$ cat config.mk
export PLATFORM = asap7
export DESIGN_NAME = pht_ctrl
export DESIGN_NICKNAME = d
export VERILOG_FILES = /design/src/rtl/pht_ctrl.sv
export SDC_FILE = /design/constraint.sdc
export NUM_CORES = 1
export LEC_CHECK = 0
export BUFFER_PORTS_ARGS = -buffer_cell BUFx2_ASAP7_75t_R
export CORE_AREA = 1.5 1.5 16.6 16.8
export CORNER = BC
export CTS_CLUSTER_DIAMETER = 20
export CTS_CLUSTER_SIZE = 12
export DETAILED_ROUTE_END_ITERATION = 8
export DIE_AREA = 0 0 18.1 18.3
export PLACE_DENSITY = 0.53
export SLEW_MARGIN = 0
export SYNTH_ARGS = -nofsm -noshare
export SYNTH_HDL_FRONTEND = slang
export SYNTH_SLANG_ARGS = --single-unit
export TNS_END_PERCENT = 5
$ cat constraint.sdc
# times in ps, capacitances in fF
create_clock -name clk -period 175 [get_ports clk]
set_input_delay 8.75 -clock clk [delete_from_list [all_inputs] [get_ports clk]]
set_output_delay 8.75 -clock clk [all_outputs]
set_load 2 [all_outputs]
$ cat src/rtl/pht_ctrl.sv
// Pattern-history table controller: port A serves 1-cycle lookups, port B runs the
// post-reset clear sweep and serialized read-modify-write updates drained from a small FIFO.
module pht_ctrl #(
  parameter int         ADDR_WIDTH = 10,
  parameter int         UPD_DEPTH  = 4,
  parameter logic [1:0] INIT_CNT   = 2'b01
) (
  input  logic                  clk,
  input  logic                  rst,
  input  logic                  pred_valid_i,
  input  logic [ADDR_WIDTH-1:0] pred_addr_i,
  output logic                  pred_valid_o,
  output logic [1:0]            pred_cnt_o,
  output logic                  pred_taken_o,
  input  logic                  upd_valid_i,
  output logic                  upd_ready_o,
  input  logic [ADDR_WIDTH-1:0] upd_addr_i,
  input  logic                  upd_taken_i,
  output logic                  init_done_o,
  output logic                  ram_ena_o,
  output logic                  ram_wea_o,
  output logic [ADDR_WIDTH-1:0] ram_addra_o,
  output logic [1:0]            ram_dina_o,
  input  logic [1:0]            ram_douta_i,
  output logic                  ram_enb_o,
  output logic                  ram_web_o,
  output logic [ADDR_WIDTH-1:0] ram_addrb_o,
  output logic [1:0]            ram_dinb_o,
  input  logic [1:0]            ram_doutb_i
);
  localparam int DEPTH = 1 << ADDR_WIDTH;
  localparam int PW    = (UPD_DEPTH > 1) ? $clog2(UPD_DEPTH) : 1;

  typedef enum logic [1:0] {INIT, IDLE, READ, WRITE} state_t;
  typedef struct packed {
    logic [ADDR_WIDTH-1:0] addr;
    logic                  taken;
  } upd_t;

  state_t                state, state_nxt;
  logic [ADDR_WIDTH-1:0] sweep;
  logic                  init_done;

  upd_t                  fifo_q [UPD_DEPTH];
  upd_t                  head;
  logic [PW-1:0]         wr_ptr, rd_ptr;
  logic [PW:0]           count;
  logic                  full, empty, push, pop;

  logic                  en_b, we_b;
  logic [ADDR_WIDTH-1:0] addr_b;
  logic [1:0]            din_b, cnt_nxt;

  logic                  pred_vld_q, pred_init_q, byp_we_q;
  logic [ADDR_WIDTH-1:0] pred_addr_q, byp_addr_q;
  logic [1:0]            byp_din_q;

  assign full  = (count == (PW+1)'(UPD_DEPTH));
  assign empty = (count == '0);
  assign push  = upd_valid_i & ~full;
  assign head  = fifo_q[rd_ptr];

  // Saturating 2-bit counter step on the value read in the preceding READ cycle
  always_comb begin
    cnt_nxt = ram_doutb_i;
    if (head.taken) begin
      if (ram_doutb_i != 2'b11) cnt_nxt = ram_doutb_i + 2'd1;
    end else begin
      if (ram_doutb_i != 2'b00) cnt_nxt = ram_doutb_i - 2'd1;
    end
  end

  always_comb begin
    state_nxt = state;
    en_b      = 1'b0;
    we_b      = 1'b0;
    addr_b    = head.addr;
    din_b     = INIT_CNT;
    pop       = 1'b0;
    unique case (state)
      INIT: begin
        en_b   = 1'b1;
        we_b   = 1'b1;
        addr_b = sweep;
        if (sweep == ADDR_WIDTH'(DEPTH-1)) state_nxt = IDLE;
      end
      IDLE: if (!empty) state_nxt = READ;
      READ: begin
        en_b      = 1'b1;
        state_nxt = WRITE;
      end
      WRITE: begin
        en_b      = 1'b1;
        we_b      = 1'b1;
        din_b     = cnt_nxt;
        pop       = 1'b1;
        state_nxt = (count > (PW+1)'(1)) ? READ : IDLE;
      end
    endcase
  end

  always_ff @(posedge clk) begin
    if (rst) begin
      state     <= INIT;
      sweep     <= '0;
      init_done <= 1'b0;
      wr_ptr    <= '0;
      rd_ptr    <= '0;
      count     <= '0;
    end else begin
      state <= state_nxt;
      if (state == INIT) sweep <= sweep + ADDR_WIDTH'(1);
      if (state == INIT && sweep == ADDR_WIDTH'(DEPTH-1)) init_done <= 1'b1;
      if (push) wr_ptr <= wr_ptr + PW'(1);
      if (pop)  rd_ptr <= rd_ptr + PW'(1);
      case ({push, pop})
        2'b10:   count <= count + (PW+1)'(1);
        2'b01:   count <= count - (PW+1)'(1);
        default: count <= count;
      endcase
    end
  end

  always_ff @(posedge clk) begin
    if (push) fifo_q[wr_ptr] <= '{addr: upd_addr_i, taken: upd_taken_i};
  end

  // Capture lookup and same-cycle port-B write so a colliding lookup sees the new value
  always_ff @(posedge clk) begin
    if (rst) begin
      pred_vld_q  <= 1'b0;
      pred_init_q <= 1'b0;
      byp_we_q    <= 1'b0;
    end else begin
      pred_vld_q  <= pred_valid_i;
      pred_init_q <= pred_valid_i & ~init_done;
      pred_addr_q <= pred_addr_i;
      byp_we_q    <= en_b & we_b;
      byp_addr_q  <= addr_b;
      byp_din_q   <= din_b;
    end
  end

  always_comb begin
    pred_cnt_o = 2'b00;
    if (pred_vld_q) begin
      if (pred_init_q)                                 pred_cnt_o = INIT_CNT;
      else if (byp_we_q && byp_addr_q == pred_addr_q)  pred_cnt_o = byp_din_q;
      else                                             pred_cnt_o = ram_douta_i;
    end
  end

  assign pred_valid_o = pred_vld_q;
  assign pred_taken_o = pred_cnt_o[1];
  assign upd_ready_o  = ~full;
  assign init_done_o  = init_done;

  assign ram_ena_o    = pred_valid_i & init_done & ~rst;
  assign ram_wea_o    = 1'b0;
  assign ram_addra_o  = pred_addr_i;
  assign ram_dina_o   = 2'b00;

  assign ram_enb_o    = en_b & ~rst;
  assign ram_web_o    = we_b & ~rst;
  assign ram_addrb_o  = addr_b;
  assign ram_dinb_o   = din_b;
endmodule

$ cat asap7_excerpts/config.mk
# Excerpt of asap7/config.mk
# The design's config.mk overrides what is set with ?=.
export DONT_USE_CELLS          = *x1p*_ASAP7* *xp*_ASAP7*
export DONT_USE_CELLS          += SDF* ICG*
export IO_PLACER_H             ?= M4
export IO_PLACER_V             ?= M5
export PLACE_DENSITY ?= 0.60
export MIN_ROUTING_LAYER       ?= M2
export MIN_CLK_ROUTING_LAYER   ?= M4
export MAX_ROUTING_LAYER       ?= M7
$ cat asap7_excerpts/tech.lef
# Excerpt of asap7/lef/asap7_tech_1x_201209.lef
LAYER M2
  TYPE ROUTING ;
  DIRECTION HORIZONTAL ;
  WIDTH 0.018 ;
  PITCH 0.045 0.036 ;
END M2
LAYER M3
  TYPE ROUTING ;
  DIRECTION VERTICAL ;
  PITCH 0.036 ;
  WIDTH 0.018 ;
END M3
LAYER M4
  TYPE ROUTING ;
  DIRECTION HORIZONTAL ;
  PITCH 0.048 ;
  WIDTH 0.024 ;
END M4
LAYER M5
  TYPE ROUTING ;
  DIRECTION VERTICAL ;
  PITCH 0.048 ;
  WIDTH 0.024 ;
END M5
LAYER M6
  TYPE ROUTING ;
  DIRECTION HORIZONTAL ;
  PITCH 0.064 ;
  WIDTH 0.032 ;
END M6
LAYER M7
  TYPE ROUTING ;
  DIRECTION VERTICAL ;
  PITCH 0.064 ;
  WIDTH 0.032 ;
  TYPE ROUTING ;
  DIRECTION VERTICAL ;
END M7
# Excerpt of asap7/lef/asap7sc7p5t_28_R_1x_220121a.lef
SITE asap7sc7p5t
  CLASS CORE ;
  SIZE 0.054 BY 0.270 ;
END asap7sc7p5t
$ cat asap7_excerpts/setRC.tcl
# Excerpt of asap7/setRC.tcl
# Resistance in kohm and capacitance in fF, per um of wire. Final timing uses extracted values instead.
set_layer_rc -layer M2 -resistance 4.62311E-02 -capacitance 1.84542E-01
set_layer_rc -layer M3 -resistance 3.63251E-02 -capacitance 1.53955E-01
set_layer_rc -layer M4 -resistance 2.03083E-02 -capacitance 1.89434E-01
set_layer_rc -layer M5 -resistance 1.93005E-02 -capacitance 1.71593E-01
set_layer_rc -layer M6 -resistance 1.18619E-02 -capacitance 1.76146E-01
set_layer_rc -layer M7 -resistance 1.25311E-02 -capacitance 1.47030E-01
set_wire_rc -signal -resistance 3.23151E-02 -capacitance 1.73323E-01
set_wire_rc -clock -resistance 5.13971E-02 -capacitance 1.44549E-01
$ cat asap7_excerpts/cells.lib
/* An excerpt, not the whole library; the values are those that the flow read. Cells: for some kinds
   of gate, the type with the most instances after synthesis of the first run. Some cells of the
   worst setup path after layout of the first run are included. Some of that path's arcs have their
   delay table, with only the index points near the path's slews and loads. Units and nominal
   conditions, the same in each file, are given once. Everything else is left out. */
/* asap7/lib/NLDM/asap7sc7p5t_AO_RVT_FF_nldm_211120.lib.gz */
library (asap7sc7p5t_AO_RVT_FF_nldm_211120) {
  delay_model : table_lookup;
  capacitive_load_unit (1,ff);
  leakage_power_unit : "1pW";
  time_unit : "1ps";
  voltage_unit : "1V";
  nom_temperature : 0;
  nom_voltage : 0.77;
  operating_conditions (PVT_0P77V_0C) {
    process : 1;
    temperature : 0;
    voltage : 0.77;
  }
  cell (AO21x1_ASAP7_75t_R) {
    area : 0.08748;
    leakage_power () {
      value : 82.0151;
    }
    pin (Y) {
      direction : output;
      function : "(A1 * A2) + (B)";
    }
    pin (A1) {
      direction : input;
      capacitance : 0.620008;
      rise_capacitance : 0.620008;
      fall_capacitance : 0.611597;
    }
    pin (A2) {
      direction : input;
      capacitance : 0.634173;
      rise_capacitance : 0.634173;
      fall_capacitance : 0.634001;
    }
    pin (B) {
      direction : input;
      capacitance : 0.634463;
      rise_capacitance : 0.626818;
      fall_capacitance : 0.634463;
    }
  }
}
/* asap7/lib/NLDM/asap7sc7p5t_INVBUF_RVT_FF_nldm_220122.lib.gz */
library (asap7sc7p5t_INVBUF_RVT_FF_nldm_211120) {
  lu_table_template (delay_template_7x7_x1) {
    variable_1 : input_net_transition;
    variable_2 : total_output_net_capacitance;
  }
  cell (BUFx3_ASAP7_75t_R) {
    area : 0.08748;
    pin (Y) {
      direction : output;
      function : "A";
      timing () {
        related_pin : "A";
        timing_sense : positive_unate;
        timing_type : combinational;
        cell_fall (delay_template_7x7_x1) {
          index_1 ("5, 10, 20, 40");
          index_2 ("1.44, 2.88, 5.76");
          values ( \
            "12.1753, 13.7857, 16.5021", \
            "13.7892, 15.4008, 18.1104", \
            "16.8735, 18.4813, 21.196", \
            "21.4569, 23.1935, 26.0286" \
          );
        }
      }
    }
    pin (A) {
      direction : input;
      capacitance : 0.693513;
      rise_capacitance : 0.693366;
      fall_capacitance : 0.693513;
    }
  }
  cell (INVx1_ASAP7_75t_R) {
    area : 0.04374;
    leakage_power () {
      value : 32.6162;
    }
    pin (Y) {
      direction : output;
      function : "!A";
    }
    pin (A) {
      direction : input;
      capacitance : 0.683716;
      rise_capacitance : 0.683678;
      fall_capacitance : 0.683716;
    }
  }
}
/* asap7/lib/NLDM/asap7sc7p5t_OA_RVT_FF_nldm_211120.lib.gz */
library (asap7sc7p5t_OA_RVT_FF_nldm_211120) {
  lu_table_template (delay_template_7x7_x1) {
    variable_1 : input_net_transition;
    variable_2 : total_output_net_capacitance;
  }
  cell (OA211x2_ASAP7_75t_R) {
    area : 0.11664;
    pin (Y) {
      direction : output;
      function : "(A1 * B * C) + (A2 * B * C)";
      timing () {
        related_pin : "A1";
        timing_sense : positive_unate;
        timing_type : combinational;
        cell_fall (delay_template_7x7_x1) {
          index_1 ("5, 10");
          index_2 ("1.44, 2.88");
          values ( \
            "22.3442, 25.1284", \
            "23.382, 26.1797" \
          );
        }
      }
    }
    pin (A1) {
      direction : input;
      capacitance : 0.541166;
      rise_capacitance : 0.536639;
      fall_capacitance : 0.541166;
    }
    pin (A2) {
      direction : input;
      capacitance : 0.570419;
      rise_capacitance : 0.570067;
      fall_capacitance : 0.570419;
    }
    pin (B) {
      direction : input;
      capacitance : 0.437017;
      rise_capacitance : 0.437017;
      fall_capacitance : 0.430291;
    }
    pin (C) {
      direction : input;
      capacitance : 0.447261;
      rise_capacitance : 0.447261;
      fall_capacitance : 0.439142;
    }
  }
  cell (OA31x2_ASAP7_75t_R) {
    area : 0.2187;
    pin (Y) {
      direction : output;
      function : "(A1 * B1) + (A2 * B1) + (A3 * B1)";
      timing () {
        related_pin : "A3";
        timing_sense : positive_unate;
        timing_type : combinational;
        cell_fall (delay_template_7x7_x1) {
          index_1 ("10, 20");
          index_2 ("1.44, 2.88");
          values ( \
            "17.837, 20.3607", \
            "20.5818, 23.0957" \
          );
        }
      }
    }
    pin (A1) {
      direction : input;
      capacitance : 0.976859;
      rise_capacitance : 0.958731;
      fall_capacitance : 0.976859;
    }
    pin (A2) {
      direction : input;
      capacitance : 0.981166;
      rise_capacitance : 0.965254;
      fall_capacitance : 0.981166;
    }
    pin (A3) {
      direction : input;
      capacitance : 1.15869;
      rise_capacitance : 1.15869;
      fall_capacitance : 1.1571;
    }
    pin (B1) {
      direction : input;
      capacitance : 0.556164;
      rise_capacitance : 0.556164;
      fall_capacitance : 0.54864;
    }
  }
}
/* asap7/lib/NLDM/asap7sc7p5t_SIMPLE_RVT_FF_nldm_211120.lib.gz */
library (asap7sc7p5t_SIMPLE_RVT_FF_nldm_250407) {
  lu_table_template (delay_template_7x7) {
    variable_1 : input_net_transition;
    variable_2 : total_output_net_capacitance;
  }
  cell (AND3x1_ASAP7_75t_R) {
    area : 0.08748;
    cell_leakage_power : 64.4823;
    leakage_power () {
      value : 64.4823;
    }
    pin (Y) {
      direction : output;
      function : "(A * B * C)";
    }
    pin (A) {
      direction : input;
      capacitance : 0.653322;
      rise_capacitance : 0.652422;
      fall_capacitance : 0.653322;
    }
    pin (B) {
      direction : input;
      capacitance : 0.612447;
      rise_capacitance : 0.612447;
      fall_capacitance : 0.601276;
    }
    pin (C) {
      direction : input;
      capacitance : 0.645417;
      rise_capacitance : 0.645417;
      fall_capacitance : 0.633478;
    }
  }
  cell (NAND2x1_ASAP7_75t_R) {
    area : 0.08748;
    cell_leakage_power : 73.0228;
    leakage_power () {
      value : 73.0228;
    }
    pin (Y) {
      direction : output;
      function : "(!A) + (!B)";
    }
    pin (A) {
      direction : input;
      capacitance : 1.07898;
      rise_capacitance : 1.07898;
      fall_capacitance : 1.04531;
    }
    pin (B) {
      direction : input;
      capacitance : 1.08055;
      rise_capacitance : 1.07894;
      fall_capacitance : 1.08055;
    }
  }
  cell (OR4x1_ASAP7_75t_R) {
    area : 0.10206;
    pin (Y) {
      direction : output;
      function : "(A) + (B) + (C) + (D)";
      timing () {
        related_pin : "B";
        timing_sense : positive_unate;
        timing_type : combinational;
        cell_fall (delay_template_7x7) {
          index_1 ("5, 10, 20");
          index_2 ("1.44, 2.88");
          values ( \
            "26.6206, 31.3224", \
            "27.5613, 32.2623", \
            "29.6945, 34.3977" \
          );
        }
      }
    }
    pin (A) {
      direction : input;
      capacitance : 0.65693;
      rise_capacitance : 0.65693;
      fall_capacitance : 0.65538;
    }
    pin (B) {
      direction : input;
      capacitance : 0.613645;
      rise_capacitance : 0.602144;
      fall_capacitance : 0.613645;
    }
    pin (C) {
      direction : input;
      capacitance : 0.612334;
      rise_capacitance : 0.599666;
      fall_capacitance : 0.612334;
    }
    pin (D) {
      direction : input;
      capacitance : 0.630443;
      rise_capacitance : 0.61667;
      fall_capacitance : 0.630443;
    }
  }
  cell (XOR2x2_ASAP7_75t_R) {
    area : 0.16038;
    pin (Y) {
      direction : output;
      function : "(A * !B) + (!A * B)";
      timing () {
        related_pin : "A";
        timing_sense : non_unate;
        timing_type : combinational;
        cell_fall (delay_template_7x7) {
          index_1 ("20, 40");
          index_2 ("1.44, 2.88");
          values ( \
            "23.4707, 26.0325", \
            "28.8609, 31.5017" \
          );
        }
      }
    }
    pin (A) {
      direction : input;
      capacitance : 0.995826;
      rise_capacitance : 0.918719;
      fall_capacitance : 0.995826;
    }
    pin (B) {
      direction : input;
      capacitance : 1.08174;
      rise_capacitance : 1.08174;
      fall_capacitance : 1.0752;
    }
  }
}
/* asap7/lib/NLDM/asap7sc7p5t_SEQ_RVT_FF_nldm_220123.lib */
library (asap7sc7p5t_SEQ_RVT_FF_nldm_220123) {
  lu_table_template (delay_template_7x7) {
    variable_1 : input_net_transition;
    variable_2 : total_output_net_capacitance;
  }
  cell (DFFHQNx1_ASAP7_75t_R) {
    area : 0.2916;
    leakage_power () {
      value : 150.698;
    }
    pin (QN) {
      direction : output;
      function : "IQN";
      timing () {
        related_pin : "CLK";
        timing_sense : non_unate;
        timing_type : rising_edge;
        cell_rise (delay_template_7x7) {
          index_1 ("20, 40");
          index_2 ("2.88, 5.76, 11.52");
          values ( \
            "46.6707, 55.7888, 71.7458", \
            "50.3807, 59.4977, 75.4545" \
          );
        }
      }
    }
    pin (CLK) {
      direction : input;
      capacitance : 0.52201;
      rise_capacitance : 0.517449;
      fall_capacitance : 0.52201;
    }
    pin (D) {
      direction : input;
      capacitance : 0.62135;
      rise_capacitance : 0.62135;
      fall_capacitance : 0.619256;
    }
    ff (IQN,IQNN) {
      clocked_on : "CLK";
      next_state : "!D";
    }
  }
}
The excerpt's cells in the synthesized netlist of the first run
instances and area
  library cell      count  area (µm²)
  DFFHQNx1          91     26.536
  INVx1             60     2.624
  NAND2x1           55     4.811
  AND3x1            46     4.024
  AO21x1            45     3.937
  OA211x2           26     3.033
  OA31x2            17     3.718
  OR4x1             16     1.633
  XOR2x2            11     1.764
  BUFx3             6      0.525
  other types (17)  147    14.726
  all cells         520    67.330

Slew, load and delay along the final worst setup path of the first run
Loads are pin plus wire capacitance. Wire resistance can move a delay away from a plain table lookup.

launch
  path type = reg-to-output
  launch clock arrival = 48.3 ps

arcs
  library cell  arc        edge in and out  wire delay to the input (ps)  input transition (ps)  fanout  output load (fF)  cell delay (ps)
  DFFHQNx1      CLK -> QN  rise -> rise     0.0                           20.2                   3       3.54              48.7
  XOR2x2        A -> Y     rise -> fall     0.3                           30.2                   1       0.75              25.0
  OR4x1         B -> Y     fall -> fall     0.1                           7.1                    2       2.37              29.9
  OA31x2        A3 -> Y    fall -> fall     0.3                           18.8                   1       0.78              19.1
  OA211x2       A1 -> Y    fall -> fall     0.1                           7.8                    2       1.44              22.9
  BUFx3         A -> Y     fall -> fall     0.1                           11.1                   1       2.21              14.9

end of the path
  arrival time = 209.8 ps
  data required time = 166.2 ps
  path slack = -43.5 ps

==> metrics.csv, run 1 <==
stage;metric;value;unit
outcome;outcome;complete, but fails checks;
outcome;violations_in_the_final_reports;negative setup slack;
cts;cts-root-to-sink-buffers;2;
power_and_ir_drop;largest_vdd_supply_drop;6.42;mV
sta;post-route-worst-setup-slack;-43.5;ps
power_and_ir_drop;p_total;2.11;mW
critical_path;cp_max_fo;3;
sta;final_max_slew_viol_count;0;
global_route;grt_overflow_total;0;
floorplan;die_w;18.1;µm
placed_design;place_inst;675;
synthesis;synth_seq_cells;91;
placed_design;place.detailed.hpwl;1050;µm
drt;via_per_inst;6.23;
synthesis;fraction_of_the_yosys_area_taken_by_sequential_cells;39.4;%
drt;num_vias;4770;
drt;highest_layer;M5;
sta;finalClockSkew;3.47;ps
sta;final-hold-violation-count;0;
drt;avgRoutedWirePerCell;1.82;µm
global_route;first_global_vias;4597;
critical_path;start_kind;register;
synthesis;most_frequently_used_flop_master_after_synthesis;DFFHQNx1_ASAP7_75t_R;
placed_design;dpl-instance-area;74.3;µm²
floorplan;start_util;29.6;%
drt;m2_length;632;µm
global_route;global_route.usage.total;5.15;%
sta;max-slew-margin-rel;73.6;%
synthesis;synthTopCellsByArea;DFFHQNx1_ASAP7_75t_R, NAND2x1_ASAP7_75t_R, AND3x1_ASAP7_75t_R;
critical_path;timing.setup.critical_path_class;register to output port;
finish;postLayoutCellArea;82.5;µm²
finish;most_common_library_cell_in_the_layout_ignoring_fill_and_taps;BUFx2_ASAP7_75t_R;
sta;setup-tns-final;-569;ps
placed_design;port-buffer-count;59;
cts;clkLatencyLatePin;50;ps
finish;area.growth.synth_to_final;22.5;%
sta;max_slew.worst_pin.slew;84.4;ps
cts;cts_buffers;9;
drt;detailedRoute.firstIterationViolations;83;
power_and_ir_drop;pwr_cell_area;25600;nW/µm²
sta;layout_worst_path_cycle_share;125;%
worst_hold_path;worst_hold_path_type;input pin to register;
finish;fillerInstances;1114;
drt;dr.pass1.iters;3;
cts;htree_num_levels;3;
critical_path;critical_path_required;166;ps
floorplan;floorplan.die_area;331;µm²
finish;final_net_count;678;
synthesis;syn_area;67.3;µm²
drt;dr_wl_m4;68;µm
finish;final_cells;766;
cts;tritoncts;built;
floorplan;core_area;228;µm²
synthesis;async_reset_ff_share;0;%
cts;clkSinkCount;91;
job;maxCapViolCount;0;
cts;cts_root_buf;BUFx4_ASAP7_75t_R;
critical_path;critPathCaptureType;output port;
synthesis;netlist_instances;520;
drt;wl_final;1400;µm
finish;final_cell_mix;BUFx2_ASAP7_75t_R, DFFHQNx1_ASAP7_75t_R, INVx1_ASAP7_75t_R;
cts;clkSlewWorstSetupHoldPaths;21;ps
sta;timing.final.setup_violations;16;
floorplan;ios;63;
global_route;pin_count_of_the_biggest_net_entering_global_routing;37;
synthesis;syn_area_per_cell;0.129;µm²
drt;antenna_violating_nets_post_route;0;
synthesis;post-synth-top-area-cell;DFFHQNx1_ASAP7_75t_R;
synthesis;synth_cell_types;27;
sta;timing.fmax;4580;MHz
floorplan;die_y;18.3;µm
critical_path;reg2reg_setup_slack;6;ps
drt;drcViolationCount;0;
sta;final_period_minus_worst_setup_slack;219;ps
sta;grt_setup_unrepaired;true;
synthesis;synth_largest_type_area_fraction;39.4;%
global_route;global_route_wire_length_before_repair;2240;µm
drt;dr_wl_m3;657;µm
critical_path;worstPathArrival;210;ps
power_and_ir_drop;cellLeakagePower;53.7;nW
placed_design;place.gp.congestion;0.514;
finish;post_route_cells_drive_above_1_share;45.4;%
finish;insertedDiodeCount;0;
sta;fin_worst_hold_slack;3.92;ps
synthesis;yosysWarningCount;1;
floorplan;number_of_placement_rows;56;
==> cell usage after synthesis (11+ instances only) <==
library cell / instances
OR4x1_ASAP7_75t_R: 16
OAI21x1_ASAP7_75t_R: 14
NOR2x1_ASAP7_75t_R: 12
AO21x1_ASAP7_75t_R: 45
AND3x1_ASAP7_75t_R: 46
OA31x2_ASAP7_75t_R: 17
AND2x2_ASAP7_75t_R: 11
NAND2x1_ASAP7_75t_R: 55
INVx1_ASAP7_75t_R: 60
XOR2x2_ASAP7_75t_R: 11
BUFx2_ASAP7_75t_R: 38
XNOR2x2_ASAP7_75t_R: 12
OA21x2_ASAP7_75t_R: 22
OA211x2_ASAP7_75t_R: 26
DFFHQNx1_ASAP7_75t_R: 91
==> routing by layer <==
layer,GRT usage (%),vias up
M7,0,-
M6,0,0
M5,1.60,0
M4,1.18,41
M3,10.0,176
M2,12.3,2560
M1,-,1993
==> metrics by stage <==
step	utilization (%)	worst slack, ps
after floorplan	-	-0.731
after global placement	32.6	7.09
after detailed placement	32.6	5.81
after CTS	35.9	-47.0
after global routing	36.2	-50.7
final	36.2	-43.5
==> registers in the layout, indices dropped and copies added (netlist names), 2 cells and up, named ones only <==
signal	cells
fifo_q	44
wr_ptr	2
byp_addr_q	10
rd_ptr	2
state	2
pred_addr_q	10
count	3
byp_din_q	2
sweep	10
==> cell type report <==
| cell class | count | area (µm²) | share of cell area [%] |
|---|---|---|---|
| repair buffers | 166 | 13.6 | 16.4 |
| flip-flops and latches | 91 | 26.6 | 32.2 |
| well taps | 112 | 3.27 | 3.96 |
| inverters | 60 | 2.67 | 3.23 |
| clock inverters | 3 | 0.292 | 0.353 |
| tie cells | 3 | 0.131 | 0.159 |
| multi-input cells | 318 | 34.2 | 41.4 |
| clock buffers | 13 | 1.82 | 2.21 |
==> report_power, final <==
group,switching (mW),internal [mW],total [mW]
Sequential,0.0695,0.998,1.07
Clock,0.285,0.278,0.563
Combinational,0.216,0.267,0.483
Total,0.570,1.54,2.11
==> final timing paths <==
| path | cells after the start | to | from |
|---|---|---|---|
| max reg2reg | 6 | byp_din_q[1] | register |
| min reg2reg | 1 | pred_addr_q[7] | pred_addr_q[7] |
| max | 5 | pred_cnt_o[1] | byp_addr_q[2] |
| min | 4 | byp_din_q[0] | ram_doutb_i[1] |
==> cells by family (layout without fill, tap and decap cells) <==
kind of cell	count (synthesis)	in the layout	share of synthesized area [%]
AND/OR/NAND/NOR	165	165	22.4
AO/OA/AOI/OAI	130	130	22.8
buffers and inverters	110	242	9.83
flip-flops	91	91	39.4
XOR/XNOR	23	23	5.48
other	1	3	0.0650
==> worst max-delay path, cell delays in order (launching register included) <==
cell	delay, ps
DFFHQNx1_ASAP7_75t_R	49
XOR2x2_ASAP7_75t_R	25
OR4x1_ASAP7_75t_R	30
OA31x2_ASAP7_75t_R	19
OA211x2_ASAP7_75t_R	23
BUFx3_ASAP7_75t_R	15
==> what timing repair did <==
action                                 in CTS  in global routing
endpoints found under the hold margin      71                  0
gates resized for setup                    15                  6
pin swaps                                   8                 10
setup buffers                               6                  6
setup endpoints to repair                  17                 18
hold buffers                               63                  0
(Power assumes the default switching activity.)
==> run 2: changes to the inputs <==
CORE_AREA = 1.5 1.5 17.4 16.1   (was 1.5 1.5 16.6 16.8)
DIE_AREA = 0 0 18.9 17.6   (was 0 0 18.1 18.3)
==> metrics.csv, run 2 (synthesis results as in run 1) <==
stage;metric;value;unit;change
global_route;global_route_wire_length_before_repair;2220;µm;-0.89%
finish;post_route_cells_drive_above_1_share;45.0;%;-0.39 points
finish;regMostFlops;fifo_q;;
placed_design;port-buffer-count;59;;unchanged
placed_design;place.detailed.hpwl;1060;µm;+1.7%
power_and_ir_drop;cellLeakagePower;53.6;nW;-0.11%
cts;cts_buffers;9;;unchanged
finish;final_net_count;677;;-0.15%
sta;post-route-worst-setup-slack;-42.9;ps;+0.586 ps
drt;avgRoutedWirePerCell;1.84;µm;+0.78%
floorplan;start_util;29.6;%;+0.080 points
floorplan;floorplan.die_area;333;µm²;+0.43%
finish;post-route-util;36.2;%;-0.063 points
critical_path;crit_chain;XOR2x2 > OR4x1 > OA31x2 > OA211x2 > BUFx3;;
drt;detailedRoute.firstIterationViolations;117;;+41%
global_route;grt_overflow_total;0;;unchanged
critical_path;start_kind;register;;
global_route;first_global_vias;4469;;-2.8%
sta;final-hold-violation-count;0;;unchanged
sta;fin_worst_hold_slack;3.26;ps;-0.652 ps
power_and_ir_drop;p_total;2.07;mW;-2.3%
placed_design;dpl-instance-area;74.3;µm²;about the same
worst_hold_path;worst_hold_path_type;input pin to register;;
drt;wl_final;1390;µm;-0.14%
sta;setup-tns-final;-563;ps;+5.80 ps
cts;cts_root_buf;BUFx4_ASAP7_75t_R;;
outcome;violations_in_the_final_reports;negative setup slack;;
critical_path;critical-path-slowest-cell;DFFHQNx1_ASAP7_75t_R;;
critical_path;critPathCaptureType;output port;;
sta;layout_worst_path_cycle_share;125;%;-0.34 points
finish;postLayoutCellArea;82.1;µm²;-0.44%
drt;dr.pass1.iters;3;;unchanged
critical_path;timing.setup.critical_path_class;register to output port;;
sta;timing.fmax;4590;MHz;+0.27%
critical_path;cpPeakStageDelay;47;ps;about the same
drt;via_per_inst;6.32;;+1.4%
outcome;outcome;complete, but fails checks;;
drt;antenna_violating_nets_post_route;0;;unchanged
floorplan;number_of_placement_rows;53;;-5.4%
power_and_ir_drop;pwr_cell_area;25100;nW/µm²;-1.8%
sta;finalClockSkew;3.91;ps;+0.443 ps
critical_path;worstPathArrival;209;ps;about the same
power_and_ir_drop;largest_vdd_supply_drop;6.68;mV;+4.0%
drt;dr_wl_m3;608;µm;-7.5%
global_route;global_route.usage.total;5.16;%;+0.0067 points
placed_design;place.gp.congestion;0.503;;-2.3%
cts;clkSinkCount;91;;unchanged
finish;flip_flop_count_of_the_largest_register_all_copies_and_words_added;44;;unchanged
sta;grt_setup_unrepaired;true;;
cts;htree_num_levels;3;;unchanged
drt;num_vias;4794;;+0.50%
sta;final_max_slew_viol_count;0;;unchanged
critical_path;critical_path.top_delay_family;flip-flops;;
finish;area.growth.synth_to_final;22.0;%;
finish;final_cells;759;;-0.91%
sta;final_period_minus_worst_setup_slack;218;ps;-0.586 ps
cts;clkLatencyLatePin;50;ps;about the same
drt;drcViolationCount;0;;unchanged
job;maxCapViolCount;0;;unchanged
sta;max_slew.worst_pin.slew;75.0;ps;-9.46 ps
placed_design;place_inst;672;;-0.44%
drt;dr_wl_m4;108;µm;+59%
cts;cts-root-to-sink-buffers;2;;unchanged
finish;most_common_library_cell_in_the_layout_ignoring_fill_and_taps;BUFx2_ASAP7_75t_R;;
global_route;pin_count_of_the_biggest_net_entering_global_routing;29;;-22%
floorplan;ios;63;;unchanged
floorplan;core_area;227;µm²;-0.27%
floorplan;die_w;18.9;µm;+4.4%
critical_path;worst-path-buf-inv;1;;unchanged
finish;final_cell_mix;BUFx2_ASAP7_75t_R, DFFHQNx1_ASAP7_75t_R, INVx1_ASAP7_75t_R;;
cts;tritoncts;built;;
floorplan;die_y;17.6;µm;-3.8%
critical_path;critical_path_required;166;ps;about the same
finish;insertedDiodeCount;0;;unchanged
sta;timing.final.setup_violations;16;;unchanged
sta;max-slew-margin-rel;76.6;%;+3.0 points
cts;clkSlewWorstSetupHoldPaths;20;ps;about the same
critical_path;cp_max_fo;3;;unchanged
drt;m2_length;646;µm;+2.2%
placed_design;dp_slack;5.79;ps;-0.0238 ps
run 2: power breakdown:
part	switching (mW)	internal [mW]
Clock	0.271	0.248
Sequential	0.0698	0.998
Combinational	0.212	0.266
Total	0.553	1.51
run 2: per-layer routing:
metal	vias to the layer above	global-route usage [%]	share of wire, %
M1	1991	-	-
M4	27	1.93	7.8
M5	0	1.23	2.1
M6	0	0	0
M2	2561	12.6	46
M3	215	9.43	44
M7	-	0	0
run 2: layout make-up:
cell class              instances  area (µm²)
flip-flops and latches         91        26.6
clock buffers                  14        1.74
inverters                      60        2.65
repair buffers                165        13.6
multi-input cells             318        34.2
fillers                      1073         145
tie cells                       3       0.131
well taps                     106        3.09
clock inverters                 2       0.175
run 2: worst paths after layout:
check	slack, ps	cells past startpoint	startpoint	end
setup reg to reg	7	7	register	byp_din_q[1]
hold reg to reg	36	1	pred_addr_q[7]	pred_addr_q[7]
setup / recovery	-43	5	byp_addr_q[9]	pred_taken_o
hold / removal	3	4	rst	count[0]
run 2: worst min-delay path: stages:
cell and delay, ps:
BUFx2_ASAP7_75t_R 10, BUFx2_ASAP7_75t_R 16, INVx2_ASAP7_75t_R 12, AND2x2_ASAP7_75t_R 18
run 2: repair_timing:
item                                   in CTS  in global routing
gates cloned                                0                  0
hold buffers                               63                  0
endpoints found under the hold margin      64                  0
setup buffers                               6                  2
pin swaps                                  11                  4
setup endpoints to repair                  16                 17
gates resized for setup                    16                  3
==> run 3: changes to the inputs <==
CORE_AREA = 1.5 1.5 13.5 12.5   (was 1.5 1.5 17.4 16.1)
DIE_AREA = 0 0 15 14   (was 0 0 18.9 17.6)
PLACE_DENSITY = 0.8   (was 0.53)
TNS_END_PERCENT = 100   (was 5)
==> metrics.csv, run 3 (synthesis results as in run 1) <==
stage;metric;value;unit;change
outcome;outcome;complete, but fails checks;;
outcome;violations_in_the_final_reports;negative setup slack;;
cts;htree_num_levels;3;;unchanged
global_route;first_global_vias;4786;;+7.1%
sta;timing.final.setup_violations;19;;+3
cts;tritoncts;built;;
finish;regMostFlops;fifo_q;;
job;maxCapViolCount;0;;unchanged
sta;final_period_minus_worst_setup_slack;222;ps;+3.84 ps
floorplan;die_w;15;µm;-21%
finish;final_net_count;708;;+4.6%
global_route;global_route.usage.total;8.21;%;+3.0 points
critical_path;worstRegToRegCells;9;;+2
finish;flip_flop_count_of_the_largest_register_all_copies_and_words_added;44;;unchanged
floorplan;floorplan.die_area;210;µm²;-37%
drt;drcViolationCount;0;;unchanged
sta;post-route-worst-setup-slack;-46.8;ps;-3.84 ps
global_route;grt_overflow_total;0;;unchanged
drt;dr.pass1.iters;4;;+1
drt;avgRoutedWirePerCell;1.89;µm;+2.9%
finish;final_cell_mix;BUFx2_ASAP7_75t_R, DFFHQNx1_ASAP7_75t_R, BUFx3_ASAP7_75t_R;;
floorplan;ios;63;;unchanged
finish;insertedDiodeCount;0;;unchanged
critical_path;critical_path_required;166;ps;about the same
power_and_ir_drop;cellLeakagePower;60.0;nW;+12%
power_and_ir_drop;largest_vdd_supply_drop;8.79;mV;+31%
critical_path;timing.setup.critical_path_class;register to output port;;
critical_path;critPathCaptureType;output port;;
cts;cts_buffers;9;;unchanged
cts;clkLatencyLatePin;50;ps;about the same
sta;grt_setup_unrepaired;true;;
global_route;global_route_wire_length_before_repair;2260;µm;+1.9%
sta;final-hold-violation-count;0;;unchanged
sta;timing.fmax;4510;MHz;-1.7%
finish;area.growth.synth_to_final;28.0;%;
finish;post_route_cells_drive_above_1_share;48.7;%;+3.7 points
critical_path;timing.rr.start;state[0];;
sta;layout_worst_path_cycle_share;127;%;+2.2 points
global_route;pin_count_of_the_biggest_net_entering_global_routing;28;;-3.4%
cts;clkSinkCount;91;;unchanged
finish;most_common_library_cell_in_the_layout_ignoring_fill_and_taps;BUFx2_ASAP7_75t_R;;
floorplan;start_util;52.0;%;+22 points
drt;via_per_inst;6.70;;+6.1%
drt;wl_final;1440;µm;+3.6%
worst_hold_path;worst_hold_startpoint;rst;;
critical_path;cp_max_fo;3;;unchanged
placed_design;place.detailed.hpwl;969;µm;-9.0%
placed_design;place.gp.congestion;0.536;;+6.7%
sta;finalClockSkew;3.79;ps;-0.123 ps
cts;clkSlewWorstSetupHoldPaths;22;ps;+2 ps
sta;max_slew.worst_pin.slew;66.2;ps;-8.74 ps
floorplan;core_area;129;µm²;-43%
critical_path;start_kind;register;;
power_and_ir_drop;pwr_cell_area;25200;nW/µm²;+0.26%
critical_path;worstPathArrival;213;ps;+4 ps
sta;max-slew-margin-rel;79.3;%;+2.7 points
worst_hold_path;worst_hold_path_type;input pin to register;;
finish;post-route-util;66.6;%;+30 points
sta;fin_worst_hold_slack;2.92;ps;-0.340 ps
critical_path;setup.worst_path.start;pred_addr_q[8];;
floorplan;die_y;14;µm;-20%
placed_design;port-buffer-count;59;;unchanged
drt;detailedRoute.firstIterationViolations;80;;-32%
worst_hold_path;min_delay_path_depth;4;;unchanged
drt;antenna_violating_nets_post_route;0;;unchanged
cts;cts-root-to-sink-buffers;2;;unchanged
sta;final_max_slew_viol_count;0;;unchanged
drt;num_vias;5120;;+6.8%
floorplan;number_of_placement_rows;40;;-25%
cts;cts_root_buf;BUFx4_ASAP7_75t_R;;
run 3: cell type report:
cell class	instances	area (µm²)
well taps	80	2.33
repair buffers	196	17.2
multi-input cells	318	34.7
clock buffers	12	1.82
fillers	571	43.3
clock inverters	4	0.816
flip-flops and latches	91	26.6
inverters	60	2.64
tie cells	3	0.131
run 3: worst max-delay path, stage by stage, from the launching register on:
cell	delay, ps
DFFHQNx1_ASAP7_75t_R	48
XOR2x2_ASAP7_75t_R	24
OR4x1_ASAP7_75t_R	33
OA31x2_ASAP7_75t_R	19
OA211x2_ASAP7_75t_R	23
BUFx3_ASAP7_75t_R	15
run 3: worst paths after layout:
path                         end  slack, ps
setup / recovery    pred_taken_o        -47
setup reg to reg        count[0]        -15
hold / removal         rd_ptr[0]          3
hold reg to reg   pred_addr_q[7]         37
run 3: what timing repair did:
item                                    4_1_cts  5_1_grt
resized for setup                            37       17
hold buffers                                 64        0
gates cloned                                  4        0
pin swaps                                     6       21
setup buffers                                14       22
endpoints found under the hold margin        73        0
endpoints found under the setup margin       16       38
run 3: routing by layer:
| layer | track usage [%] | up-vias | routed length, µm |
|---|---|---|---|
| M7 | 0 | - | 0 |
| M3 | 16.6 | 309 | 700 |
| M1 | - | 2053 | - |
| M4 | 2.53 | 37 | 155 |
| M5 | 2.03 | 0 | 32 |
| M2 | 18.7 | 2721 | 555 |
| M6 | 0 | 0 | 0 |
run 3: report_power, final:
group	internal [mW]	leakage [nW]	switching (mW)	total [mW]
Combinational	0.285	43.5	0.224	0.509
Clock	0.295	1.92	0.295	0.589
Sequential	0.998	14.6	0.0777	1.08
Total	1.58	60.0	0.597	2.17
run 3: through the flow:
step	total power, mW	setup TNS (ps)	area [µm²]	std cells	setup WS (ps)
final	2.17	-604	86.2	764	-46.8
after global routing	2.23	-735	86.2	764	-53.9
after CTS	2.15	-594	83.4	743	-48.8
after detailed placement	1.55	0	73.5	645	1.97
after global placement	1.54	0	73.5	645	1.53
after floorplan	1.48	-0.731	67.4	522	-0.731
